==> src/rtl/shift_seq_ctrl_pkg.sv <==
// Shared types and helpers for the Shift4 sequencer.
package shift_seq_ctrl_pkg;

    localparam int DEFAULT_SIZE = 4;

    typedef enum logic {
        ST_IDLE  = 1'b0,
        ST_SHIFT = 1'b1
    } state_t;

    // Requested length of 0 or anything wider than the register means "all bits".
    function automatic int eff_len(input int len, input int sz);
        return ((len == 0) || (len > sz)) ? sz : len;
    endfunction

endpackage

==> src/rtl/shift_seq_ctrl.sv <==
// Sequencer for the Shift4 parallel-load / right-shift register.
// Takes words on a valid/ready handshake, loads them into Shift4 and
// streams q[0] out LSB-first on its own valid/ready interface.
//
// state    | meaning
// ---------+------------------------------------------------------------
// ST_IDLE  | no word in flight, ready to accept a new one
// ST_SHIFT | word loaded, cnt bits (including the current one) remain
module shift_seq_ctrl
    import shift_seq_ctrl_pkg::*;
#(
    parameter int  size  = DEFAULT_SIZE,
    localparam int LEN_W = $clog2(size + 1)
) (
    input  logic             clk,
    input  logic             areset_n,
    input  logic             in_valid,
    output logic             in_ready,
    input  logic [size-1:0]  in_data,
    input  logic [LEN_W-1:0] in_len,
    output logic             ser_valid,
    input  logic             ser_ready,
    output logic             ser_bit,
    output logic             ser_last,
    output logic             sr_areset,
    output logic             sr_load,
    output logic             sr_ena,
    output logic [size-1:0]  sr_data,
    input  logic [size-1:0]  sr_q
);

    state_t           state;
    state_t           state_nxt;
    logic [LEN_W-1:0] cnt;
    logic [LEN_W-1:0] cnt_nxt;
    logic [LEN_W-1:0] len_eff;
    logic             cnt_last;
    logic             accept;
    logic             xfer;
    logic             unused_sr_q;

    assign len_eff  = LEN_W'(eff_len(int'(in_len), size));
    assign cnt_last = (cnt == LEN_W'(1));

    // Only q[0] is observed; upper bits leave the register without being looked at.
    assign unused_sr_q = ^sr_q[size-1:1];

    assign ser_bit   = sr_q[0];
    assign sr_data   = in_data;
    assign sr_areset = ~areset_n;

    // State and bit counter register, synchronous active-low reset.
    always_ff @(posedge clk) begin
        if (!areset_n) begin
            state <= ST_IDLE;
            cnt   <= '0;
        end else begin
            state <= state_nxt;
            cnt   <= cnt_nxt;
        end
    end

    // Next state: count bits down, reload on back-to-back words, else drop to idle.
    always_comb begin
        state_nxt = state;
        cnt_nxt   = cnt;
        case (state)
            ST_IDLE: begin
                if (accept) begin
                    state_nxt = ST_SHIFT;
                    cnt_nxt   = len_eff;
                end
            end
            ST_SHIFT: begin
                if (xfer) begin
                    if (!cnt_last) begin
                        cnt_nxt = cnt - LEN_W'(1);
                    end else if (accept) begin
                        cnt_nxt = len_eff;
                    end else begin
                        state_nxt = ST_IDLE;
                        cnt_nxt   = '0;
                    end
                end
            end
            default: begin
                state_nxt = ST_IDLE;
                cnt_nxt   = '0;
            end
        endcase
    end

    // Handshake and Shift4 controls; all held inactive while reset is asserted.
    // ser_valid depends on state only, so ser_ready never reaches it combinationally.
    always_comb begin
        in_ready  = 1'b0;
        ser_valid = 1'b0;
        ser_last  = 1'b0;
        sr_load   = 1'b0;
        sr_ena    = 1'b0;
        accept    = 1'b0;
        xfer      = 1'b0;
        if (areset_n) begin
            ser_valid = (state == ST_SHIFT);
            xfer      = ser_valid & ser_ready;
            in_ready  = (state == ST_IDLE) | (xfer & cnt_last);
            accept    = in_valid & in_ready;
            ser_last  = ser_valid & cnt_last;
            sr_load   = accept;
            // A reload on the last bit takes priority over the shift.
            sr_ena    = xfer & ~sr_load;
        end
    end

endmodule

==> config.mk <==
export PLATFORM = asap7
export DESIGN_NAME = shift_seq_ctrl
export DESIGN_NICKNAME = d
export VERILOG_FILES = /design/src/rtl/shift_seq_ctrl_pkg.sv /design/src/rtl/shift_seq_ctrl.sv
export SDC_FILE = /design/constraint.sdc
export NUM_CORES = 1
export LEC_CHECK = 0
export BUFFER_PORTS_ARGS = -buffer_cell BUFx2_ASAP7_75t_R
export CAP_MARGIN = 40
export CORE_AREA = 1 1 5.1 5.3
export CORNER = TC
export CTS_BUF_LIST = BUFx4_ASAP7_75t_R BUFx8_ASAP7_75t_R
export DETAILED_ROUTE_END_ITERATION = 12
export DIE_AREA = 0 0 6.1 6.3
export GPL_TIMING_DRIVEN = 0
export PLACE_DENSITY = 0.64
export SYNTH_ARGS = -nofsm -noshare
export SYNTH_HDL_FRONTEND = slang
export SYNTH_SLANG_ARGS = --single-unit
==> constraint.sdc <==
# times in ps, capacitances in fF
create_clock -name clk -period 530 [get_ports clk]
set_input_delay 53 -clock clk [delete_from_list [all_inputs] [get_ports clk]]
set_output_delay 53 -clock clk [all_outputs]
set_load 1 [all_outputs]
==> summary.md, run 1 <==
| Metric | Value |
|---|---|
| Final max-slew violation count | 0 |
| Area Growth Syn to Fin | 46.67% |
| TritonCTS clock tree | done |
| Syn_area_per_cell | 0.1118 um^2 |
| Total Neg Setup Slack | 0 ps |
| Fraction of synthesized cell area taken by the top area cell type | 0.2319 |
| Adder-Cell Fraction of Synth Area | 0 |
| Number of port buffers | 16 |
| Asr flop ratio synth | 0 |
| Final hold viol count | 0 |
| Unrepaired setup endpoints after global routing | false |
| Clk Latency, worst-skew pair | 44 ps |
| Total iterations of the first detailed-routing run | 2 |
| Die Y-Extent | 6.300 um |
| Ant diodes | 0 |
| Number of resized instances in the post-cts repair step | 0 |
| Tightest Hold Check Type | in2reg |
| Total CTS buffers | 3 |
| Power spent charging and discharging nets | 0.008694 mW |
| Number of global-route vias before repair | 465 |
| Setup Skew | 0.6481 ps |
| Clock edge transition at the registers on the reported setup and hold paths | 10 ps |
| Main combinational cell family by area after synthesis | simple AND/OR/NAND/NOR gates |
| Post-CTS setup buffers | 0 |
| Internal portion of total power | 0.02553 mW |
| Count of state elements after synthesis | 4 |
| Final setup fails | 0 |
| Placed wire-length estimate after detailed placement | 90.90 um |
| Post-CTS Hold Fix Bufs | 0 |
| Standard-cell row count | 15 |
| Via Count | 443 |
| Largest fanout on the critical path | 5 |
| Flop pwr share | 0.314 |
| Main flop type after synthesis | DFFHQNx1 |
| GRT overflow | 0 |
| Peak supply drop | 0.0008877 V |
| CTS sink count | 4 |
| Portion of the clock cycle consumed by the worst path in the final layout | 0.5671 |
| Share of total power in the clock network | 0.401 |
| X dimension of the die | 6.100 um |
| Parity-gate share of the synthesized area counting xor and xnor cells | 0.03188 |
| Count of mapped cells out of synthesis | 45 |
| Total Routed Length | 109 um |
| Global-route total usage across every layer | 0.03811 |
| IO Count | 26 |
| Post-route design area | 7.377 um^2 |
| Standby leakage power | 6.058 nW |
| Global-route wire length before repair | 176 um |
| Critical Setup Path Class | reg2out |
| Sequential-to-total area share from yosys stat | 0.2319 |
| Status | finished clean |
| Power per unit of standard cell area | 4640 nW/um^2 |
| Final net count | 81 |
| Cell types with the largest area share after synthesis | DFFHQNx1 23%, OA21x2 12%, BUFx2 7.2% |
| H-tree depth | 1 |
| Initial DRC count | 4 |
| Initial core utilization | 0.3067 |
| Fraction of power spent switching nets | 0.2540 |
| Full die area | 38.43 um^2 |
| Endpoint class of the critical path | primary output |
| Worst-case clock buffer depth | 2 |
| Fraction of layout cells with a size suffix above 1 | 0.6250 |
| Compound-Gate Fraction of Synth Area | 0.2957 |
| Minimum clock period after layout | 300.6 ps |
| Total cell area at the placement stage | 7.071 um^2 |
| Post-detailed-route count of antenna-violating nets | 0 |
| Required time of the critical path | 477 ps |
| Simple logic cell fraction of the synthesized area | 0.2986 |
| Routed length per instance | 1.160 um |
| Slew @ Worst Pin | 51.64 ps |
| Arrival time at the worst endpoint | 248 ps |
| Timing-limited maximum frequency | 3327 MHz |
| Number of warning messages in the yosys log | 1 |
| Vias/cell | 4.713 |
| Mapped Nets | 60 |
| Drt drc | 0 |
| CP startpoint kind | flip-flop |
| Max-cap violations | 0 |
| Combinational share of power | 0.286 |
| Synth unique cells | 18 |
| Placer Congestion | 0.4793 |
| Largest net degree at the start of global routing | 11 |
| Cell type with the highest aggregate area in the netlist | DFFHQNx1 |
| Library cell used as clock root buffer | BUFx4 |
| Core area | 16.40 um^2 |
| Post-synthesis instance area | 5.030 um^2 |
| Commonest cells in the synthesized netlist | 6 x INVx1, 6 x OA21x2, 5 x BUFx2 |
| Utilization after layout | 0.4498 |
| Max transition margin | 0.8386 |
## critical path: stages (launching register included)
cell	delay, ps
DFFHQNx1	64
INVx1	31
AND3x1	33
NOR2x1	17
OA211x2	37
BUFx2	21
## routing by layer
| metal | wire (um) | global-route usage |
|---|---|---|
| M7 | 0 | 0 |
| M6 | 0 | 0 |
| M5 | 7 | 0.01850 |
| M4 | 19 | 0.05161 |
| M3 | 40 | 0.05452 |
| M2 | 42 | 0.07091 |
## power groups by stage
stage               sequential, mW  combinational (mW)  clock, mW
finish                      0.0107             0.00978     0.0137
global route                0.0108              0.0103     0.0145
CTS                         0.0107             0.00982     0.0138
detailed placement          0.0110             0.00980          0
global placement            0.0110             0.00976          0
floorplan                   0.0108             0.00702          0
## metrics by stage
step                      std cells  hold WS (ps)  setup slack [ps]  total power, mW
final                            94         37.46             229.4          0.03423
after global routing             94         38.08             224.6          0.03561
after CTS                        94         36.86             230.8          0.03440
after detailed placement         91         75.58             278.6          0.02076
after global placement           91         75.20             279.5          0.02072
after floorplan                  45         63.85             304.9          0.01784
## state kept, by name (all words and copies together), names as in the netlist
signal and flops:
cnt 3, state 1
## worst paths after layout
| path | slack, ps | startpoint | endpoint | depth (start not counted) |
|---|---|---|---|---|
| hold / removal | 37 | areset_n | cnt[2]$_SDFFE_PN0P_ | 2 |
| setup reg to reg | 307 | cnt[1]$_SDFFE_PN0P_ | cnt[1]$_SDFFE_PN0P_ | 5 |
| setup / recovery | 229 | cnt[0]$_SDFFE_PN0P_ | sr_ena | 5 |
| hold reg to reg | 76 | cnt[2]$_SDFFE_PN0P_ | cnt[2]$_SDFFE_PN0P_ | 2 |
## area by class of cell
class / count / area [um^2]
plain buffers: 6 / 0.4520
clock buffers: 3 / 0.3062
fillers: 102 / 9.025
inverters: 6 / 0.2624
multi-input cells: 29 / 3.149
flip-flops and latches: 4 / 1.166
well taps: 30 / 0.8748
repair buffers: 16 / 1.166
## placed cells by master (no fill, tap or decap)
cell type  instances
BUFx2             21
INVx1              6
OA21x2             6
AND3x1             4
AND2x2             4
DFFHQNx1           4
AO21x1             3
BUFx4              3
NOR2x1             2
OA211x2            2
BUFx3              1
AND2x4             1
AND5x2             1
OAI21x1            1
AOI21x1            1
NAND2x1            1
AND4x1             1
XNOR2x2            1
AO221x1            1
## cell families (layout without fill, tap and decap cells)
logic type | count (synthesis) | after routing
simple gates | 14 | 14
compound gates | 14 | 14
xor+xnor | 1 | 1
flops | 4 | 4
buf+inv | 12 | 31
Power figures use the tool's default switching activity.
==> inputs of run 2 (changes only) <==
clock period = 279 ps   (was 530 ps; I/O delays follow)
==> run 2 against run 1 <==
  * Worst hold slack worse by 25 ps
  * Sequential share of layout area is essentially flat
  * Power grew 90%
  * Clock skew hardly changed
  * Final cell count unchanged
  * Utilization up 0.089 points
  * First-iteration DRC count stayed put
==> summary.md, run 2 (same netlist as run 1, synthesis figures left out) <==
| Metric | Value |
|---|---|
| Core area | 16.40 um^2 |
| Register name with the most flops | cnt |
| Fraction of layout cells with a size suffix above 1 | 0.6406 |
| Number of port buffers | 16 |
| Worst hold margin | 12.36 ps |
| CP startpoint kind | flip-flop |
| CTS sink count | 4 |
| Initial DRC count | 4 |
| Largest net degree at the start of global routing | 11 |
| Worst-case clock buffer depth | 2 |
| Slew @ Worst Pin | 52.16 ps |
| Minimum clock period after layout | 268.1 ps |
| Hold_sp | areset_n |
| Clock edge transition at the registers on the reported setup and hold paths | 10 ps |
| H-tree depth | 1 |
| M3 layer wire length in the routed design | 40 um |
| Initial core utilization | 0.3067 |
| Timing-limited maximum frequency | 3729 MHz |
| Origin of the critical flop-to-flop path | cnt[1]$_SDFFE_PN0P_ |
| Non-filler instance count after layout | 94 |
| Routed length on M4 | 19 um |
| Clk Latency, worst-skew pair | 44 ps |
| Delay contributed by the slowest stage of the critical path | 65 ps |
| Peak supply drop | 0.001681 V |
| Flip-flop count of the largest register after layout | 3 |
| Power per unit of standard cell area | 8805 nW/um^2 |
| M2 routed wirelength after detailed routing | 42 um |
| Drt drc | 0 |
| Critical Path Start | cnt[1]$_SDFFE_PN0P_ |
| Tightest Hold Check Type | in2reg |
| GRT overflow | 0 |
| Total Routed Length | 109 um |
| Global-route wire length before repair | 176 um |
| Final hold viol count | 0 |
| TritonCTS clock tree | done |
| Final max-slew violation count | 0 |
| Slowest stage cell on the critical path | DFFHQNx1 |
| Standby leakage power | 6.099 nW |
| Most frequent standard cell in the layout excluding fill and tap cells | BUFx2 |
| Fill cell count | 102 |
| X dimension of the die | 6.100 um |
| List of cells traversed by the critical path | AND2x4 > AND3x1 > NOR2x1 > OA211x2 > BUFx2 |
| Power spent charging and discharging nets | 0.01657 mW |
| Final setup fails | 0 |
| Fraction of power spent switching nets | 0.2546 |
| Via Count | 443 |
| Commonest non-fill, non-tap cells in the layout | 21 x BUFx2, 6 x OA21x2, 5 x INVx1 |
| Die Y-Extent | 6.300 um |
| Required time of the critical path | 251 ps |
| Unrepaired setup endpoints after global routing | false |
| Number of global-route vias before repair | 465 |
| Total iterations of the first detailed-routing run | 2 |
| Number of placed instances, taps included | 91 |
| Endpoint class of the critical path | primary output |
| Global-route total usage across every layer | 0.03811 |
| Post-detailed-route count of antenna-violating nets | 0 |
| Critical Setup Path Class | reg2out |
| Largest fanout on the critical path | 4 |
| Top Registers | cnt: 3 flops, state: 1 flops |
| Full die area | 38.43 um^2 |
| Setup Skew | 0.6481 ps |
| Vias/cell | 4.713 |
| Max transition margin | 0.8370 |
| Portion of the clock cycle consumed by the worst path in the final layout | 0.9611 |
| Area Growth Syn to Fin | 46.96% |
| Ant diodes | 0 |
| Final net count | 81 |
| Arrival time at the worst endpoint | 240 ps |
| Library cell used as clock root buffer | BUFx4 |
| Flop pwr share | 0.314 |
| Placer Congestion | 0.4793 |
| Internal portion of total power | 0.04851 mW |
| Standard-cell row count | 15 |
| Total CTS buffers | 3 |
| Routed length per instance | 1.160 um |
| Placed wire-length estimate after detailed placement | 90.90 um |
| Total Neg Setup Slack | 0 ps |
| Status | finished clean |
| Share of total power in the clock network | 0.400 |
| Combinational share of power | 0.286 |
| IO Count | 26 |
| Max-cap violations | 0 |
-- run 2: changes by cell type in the layout (fill, tap and decap cells not counted) --
| cell | change |
|---|---|
| INVx1 | -1 |
| INVx2 | +1 |
-- run 2: per-stage QoR --
stage	cell area (um^2)	power [mW]	util	setup slack, ps
after global placement	7.071	0.03935	0.4311	49.99
after CTS	7.377	0.06534	0.4498	4.934
after detailed placement	7.071	0.03943	0.4311	50.06
after global routing	7.392	0.06772	0.4507	5.960
final	7.392	0.06509	0.4507	10.85
after floorplan	5.030	0.03389	-	57.04
-- run 2: worst max-delay path: cells and delay by family (launching register included) --
family / cells / cell delay [ps]
AOI/OAI and AO/OA: 1 / 37
buffers and inverters: 1 / 21
DFF: 1 / 65
and+or+nand+nor: 3 / 73
-- run 2: path summary, 6_finish.rpt --
check | depth (start not counted) | slack, ps | end
max | 5 | 11 | sr_ena
min | 2 | 12 | cnt[2]$_SDFFE_PN0P_
min reg2reg | 2 | 76 | cnt[2]$_SDFFE_PN0P_
max reg2reg | 5 | 56 | cnt[1]$_SDFFE_PN0P_
-- run 2: layer usage --
| metal | GRT usage | up-vias | part of all wire |
|---|---|---|---|
| M1 | - | 188 | - |
| M2 | 0.07091 | 213 | 0.39 |
| M3 | 0.05452 | 31 | 0.37 |
| M4 | 0.05161 | 11 | 0.17 |
| M5 | 0.01850 | 0 | 0.064 |
| M6 | 0 | 0 | 0 |
| M7 | 0 | - | 0 |
-- run 2: layout make-up --
cell class,count,area (um^2),share of cell area
clock buffer,3,0.3062,0.04142
multi-input combinational,29,3.149,0.4260
buffer,6,0.4520,0.06114
timing repair buffer,16,1.166,0.1578
sequential,4,1.166,0.1578
inverter,6,0.2770,0.03748
tap,30,0.8748,0.1183
-- run 2: power by group through the flow --
| stage | Combinational (mW) | Clock, mW | Sequential, mW |
|---|---|---|---|
| after floorplan | 0.0133 | 0 | 0.0206 |
| after global placement | 0.0185 | 0 | 0.0208 |
| after detailed placement | 0.0186 | 0 | 0.0208 |
| after CTS | 0.0186 | 0.0263 | 0.0204 |
| after global routing | 0.0195 | 0.0276 | 0.0206 |
| final | 0.0186 | 0.0260 | 0.0205 |
-- run 2: timing repair --
item | CTS | global route
endpoints found under the hold margin | 0 | 0
setup buffers | 0 | 0
setup endpoints to repair | 0 | 2
hold buffers | 0 | 0
resized for setup | 0 | 1
==> inputs of run 3 (changes only) <==
ABC_AREA = 1   (was default)
ABC_CLOCK_PERIOD_IN_PS = 279   (was default)
PLACE_DENSITY = 0.67   (was 0.64)
==> run 3 against run 2 <==
  * Synthesized cell count grew 6.7%
  * Global-route usage is 0.061 points lower
  * Final cell count grew 4.3%
  * Utilization is 2.6 points higher
  * Critical path type unchanged
  * Highest routed layer unchanged
==> summary.md, run 3 <==
| Metric | Value |
|---|---|
| Status | finished clean |
| Max transition margin | 0.8234 |
| Post-CTS Hold Fix Bufs | 0 |
| R2R cell count | 7 |
| Total CTS buffers | 3 |
| Tightest Hold Check Type | in2reg |
| Standard-cell row count | 15 |
| Number of placed instances, taps included | 95 |
| Stages on the worst setup path | 6 |
| Routed length per instance | 1.010 um |
| Number of warning messages in the yosys log | 1 |
| Delay contributed by the slowest stage of the critical path | 68 ps |
| Slew @ Worst Pin | 56.52 ps |
| Portion of the clock cycle consumed by the worst path in the final layout | 0.9373 |
| Commonest non-fill, non-tap cells in the layout | 22 x BUFx2, 6 x INVx1, 5 x AOI21x1 |
| Global-route wire length before repair | 180 um |
| Via Count | 435 |
| Clk Latency, worst-skew pair | 44 ps |
| Post-synthesis instance area | 5.395 um^2 |
| Arrival time at the worst endpoint | 234 ps |
| Number of global-route vias before repair | 468 |
| Core area | 16.40 um^2 |
| Timing-limited maximum frequency | 3824 MHz |
| Top Registers | cnt: 3 flops, state: 1 flops |
| CP startpoint kind | flip-flop |
| Hold_sp | in_valid |
| Worst hold margin | 14.17 ps |
| Vias/cell | 4.439 |
| Utilization after layout | 0.4764 |
| Count of cells along the worst hold path | 3 |
| Cell types with the largest area share after synthesis | DFFHQNx1 22%, AOI21x1 11%, BUFx2 6.8% |
| Number of resized instances in the post-cts repair step | 0 |
| Non-filler instance count after layout | 98 |
| Count of buffer and inverter cells on the critical path | 3 |
| Fill cell count | 105 |
| Post-detailed-route count of antenna-violating nets | 0 |
| List of cells traversed by the critical path | INVx2 > NAND3x1 > OAI21x1 > NAND3x1 > INVx1 > BUFx2 |
| Area Growth Syn to Fin | 44.85% |
| Critical Path Start | cnt[0]$_SDFFE_PN0P_ |
| Flip-flop count of the largest register after layout | 3 |
| Library cell used as clock root buffer | BUFx4 |
| Total iterations of the first detailed-routing run | 1 |
| Clock edge transition at the registers on the reported setup and hold paths | 10 ps |
| Max-cap violations | 0 |
| GRT overflow | 0 |
| Count of mapped cells out of synthesis | 48 |
| Syn_area_per_cell | 0.1124 um^2 |
| TritonCTS clock tree | done |
| Sequential-to-total area share from yosys stat | 0.2162 |
| Peak supply drop | 0.002343 V |
| Largest fanout on the critical path | 4 |
| Post-CTS setup buffers | 0 |
| Minimum clock period after layout | 261.5 ps |
| Required time of the critical path | 251 ps |
| Main flop type after synthesis | DFFHQNx1 |
| Asr flop ratio synth | 0 |
| Slowest stage cell on the critical path | DFFHQNx1 |
| Final hold viol count | 0 |
| Register name with the most flops | cnt |
| Count of state elements after synthesis | 4 |
| Standby leakage power | 5.976 nW |
| Full die area | 38.43 um^2 |
| Placer Congestion | 0.4861 |
| Endpoint class of the critical path | primary output |
| Placed wire-length estimate after detailed placement | 89.90 um |
| CTS sink count | 4 |
| Fraction of synthesized cell area taken by the top area cell type | 0.2162 |
| Number of port buffers | 17 |
| Commonest cells in the synthesized netlist | 6 x INVx1, 5 x AOI21x1, 5 x BUFx2 |
| Library cell with the highest instance count after synthesis | INVx1 |
| Synth unique cells | 20 |
| Origin of the critical flop-to-flop path | cnt[0]$_SDFFE_PN0P_ |
| Most frequent standard cell in the layout excluding fill and tap cells | BUFx2 |
| Global-route total usage across every layer | 0.03751 |
| Initial core utilization | 0.3289 |
| Unrepaired setup endpoints after global routing | false |
| Mapped Nets | 63 |
| Initial DRC count | 0 |
| Drt drc | 0 |
| Total Routed Length | 99 um |
| Fraction of layout cells with a size suffix above 1 | 0.5441 |
| Total Neg Setup Slack | 0 ps |
| Ant diodes | 0 |
| H-tree depth | 1 |
| X dimension of the die | 6.100 um |
| Worst path top cell family by delay | flip-flops |
| Die Y-Extent | 6.300 um |
| Critical Setup Path Class | reg2out |
| Final max-slew violation count | 0 |
| Worst-case clock buffer depth | 2 |
| Cell type with the highest aggregate area in the netlist | DFFHQNx1 |
| Final setup fails | 0 |
| Largest net degree at the start of global routing | 8 |
| Final net count | 85 |
| Cell with the most instances on the worst path | NAND3x1 |
| Setup Skew | 0.6816 ps |
| IO Count | 26 |
| Power per unit of standard cell area | 8776 nW/um^2 |
==> run 3: cell types whose count changed after synthesis, moves of 2 or more <==
cell,before,now
NAND2x2,0,2
AND3x1,4,0
NAND3x1,0,2
AND2x2,4,1
OA211x2,2,0
NAND2x1,1,4
OA21x2,6,3
AOI21x1,1,5
==> run 3: tightest hold or removal path, cell delays in order <==
cell     delay (ps)
BUFx2            19
INVx1            12
AOI21x1          10
==> run 3: where the power goes <==
group          internal [mW]  total [mW]  switching [mW]
Sequential            0.0190      0.0215         0.00247
Clock                 0.0191      0.0255         0.00647
Combinational         0.0110      0.0215          0.0105
==> run 3: kinds of logic after synthesis <==
logic type / after synthesis / share of synthesized area
AO/OA/AOI/OAI: 14 / 0.2730
XOR/XNOR: 2 / 0.05946
flip-flops: 4 / 0.2162
AND/OR/NAND/NOR: 14 / 0.2892
buffers and inverters: 14 / 0.1622
==> run 3: layer usage <==
metal / wire, um / vias to the layer above / GRT usage / share of wire
M1: - / 189 / - / -
M2: 32 / 203 / 0.06551 / 0.32
M3: 44 / 28 / 0.06428 / 0.44
M4: 15 / 15 / 0.04243 / 0.15
M5: 7 / 0 / 0.01632 / 0.071
M6: 0 / 0 / 0 / 0
M7: 0 / - / 0 / 0
==> run 3: cell type report <==
type	instances	area, um^2	area share
buffer	5	0.3645	0.04664
inverter	9	0.5103	0.06530
clock buffer	3	0.3062	0.03918
tap	30	0.8748	0.1119
timing repair buffer	17	1.239	0.1586
multi-input combinational	30	3.353	0.4291
sequential	4	1.166	0.1493
==> run 3: worst paths after layout <==
kind         slack, ps                  end
min                 14     state$_SDFF_PN0_
min reg2reg         83  cnt[2]$_SDFFE_PN0P_
max reg2reg         60  cnt[2]$_SDFFE_PN0P_
max                 17              sr_load
==> run 3: through the flow <==
stage / instance area, um^2 / power [mW] / setup WS (ps)
2_1_floorplan: 5.395 / 0.03748 / 66.48
3_3_place_gp: 7.509 / 0.04350 / 55.86
3_5_place_dp: 7.509 / 0.04362 / 54.42
4_1_cts: 7.815 / 0.06902 / 17.27
5_1_grt: 7.815 / 0.07108 / 6.455
6_report: 7.815 / 0.06858 / 17.49
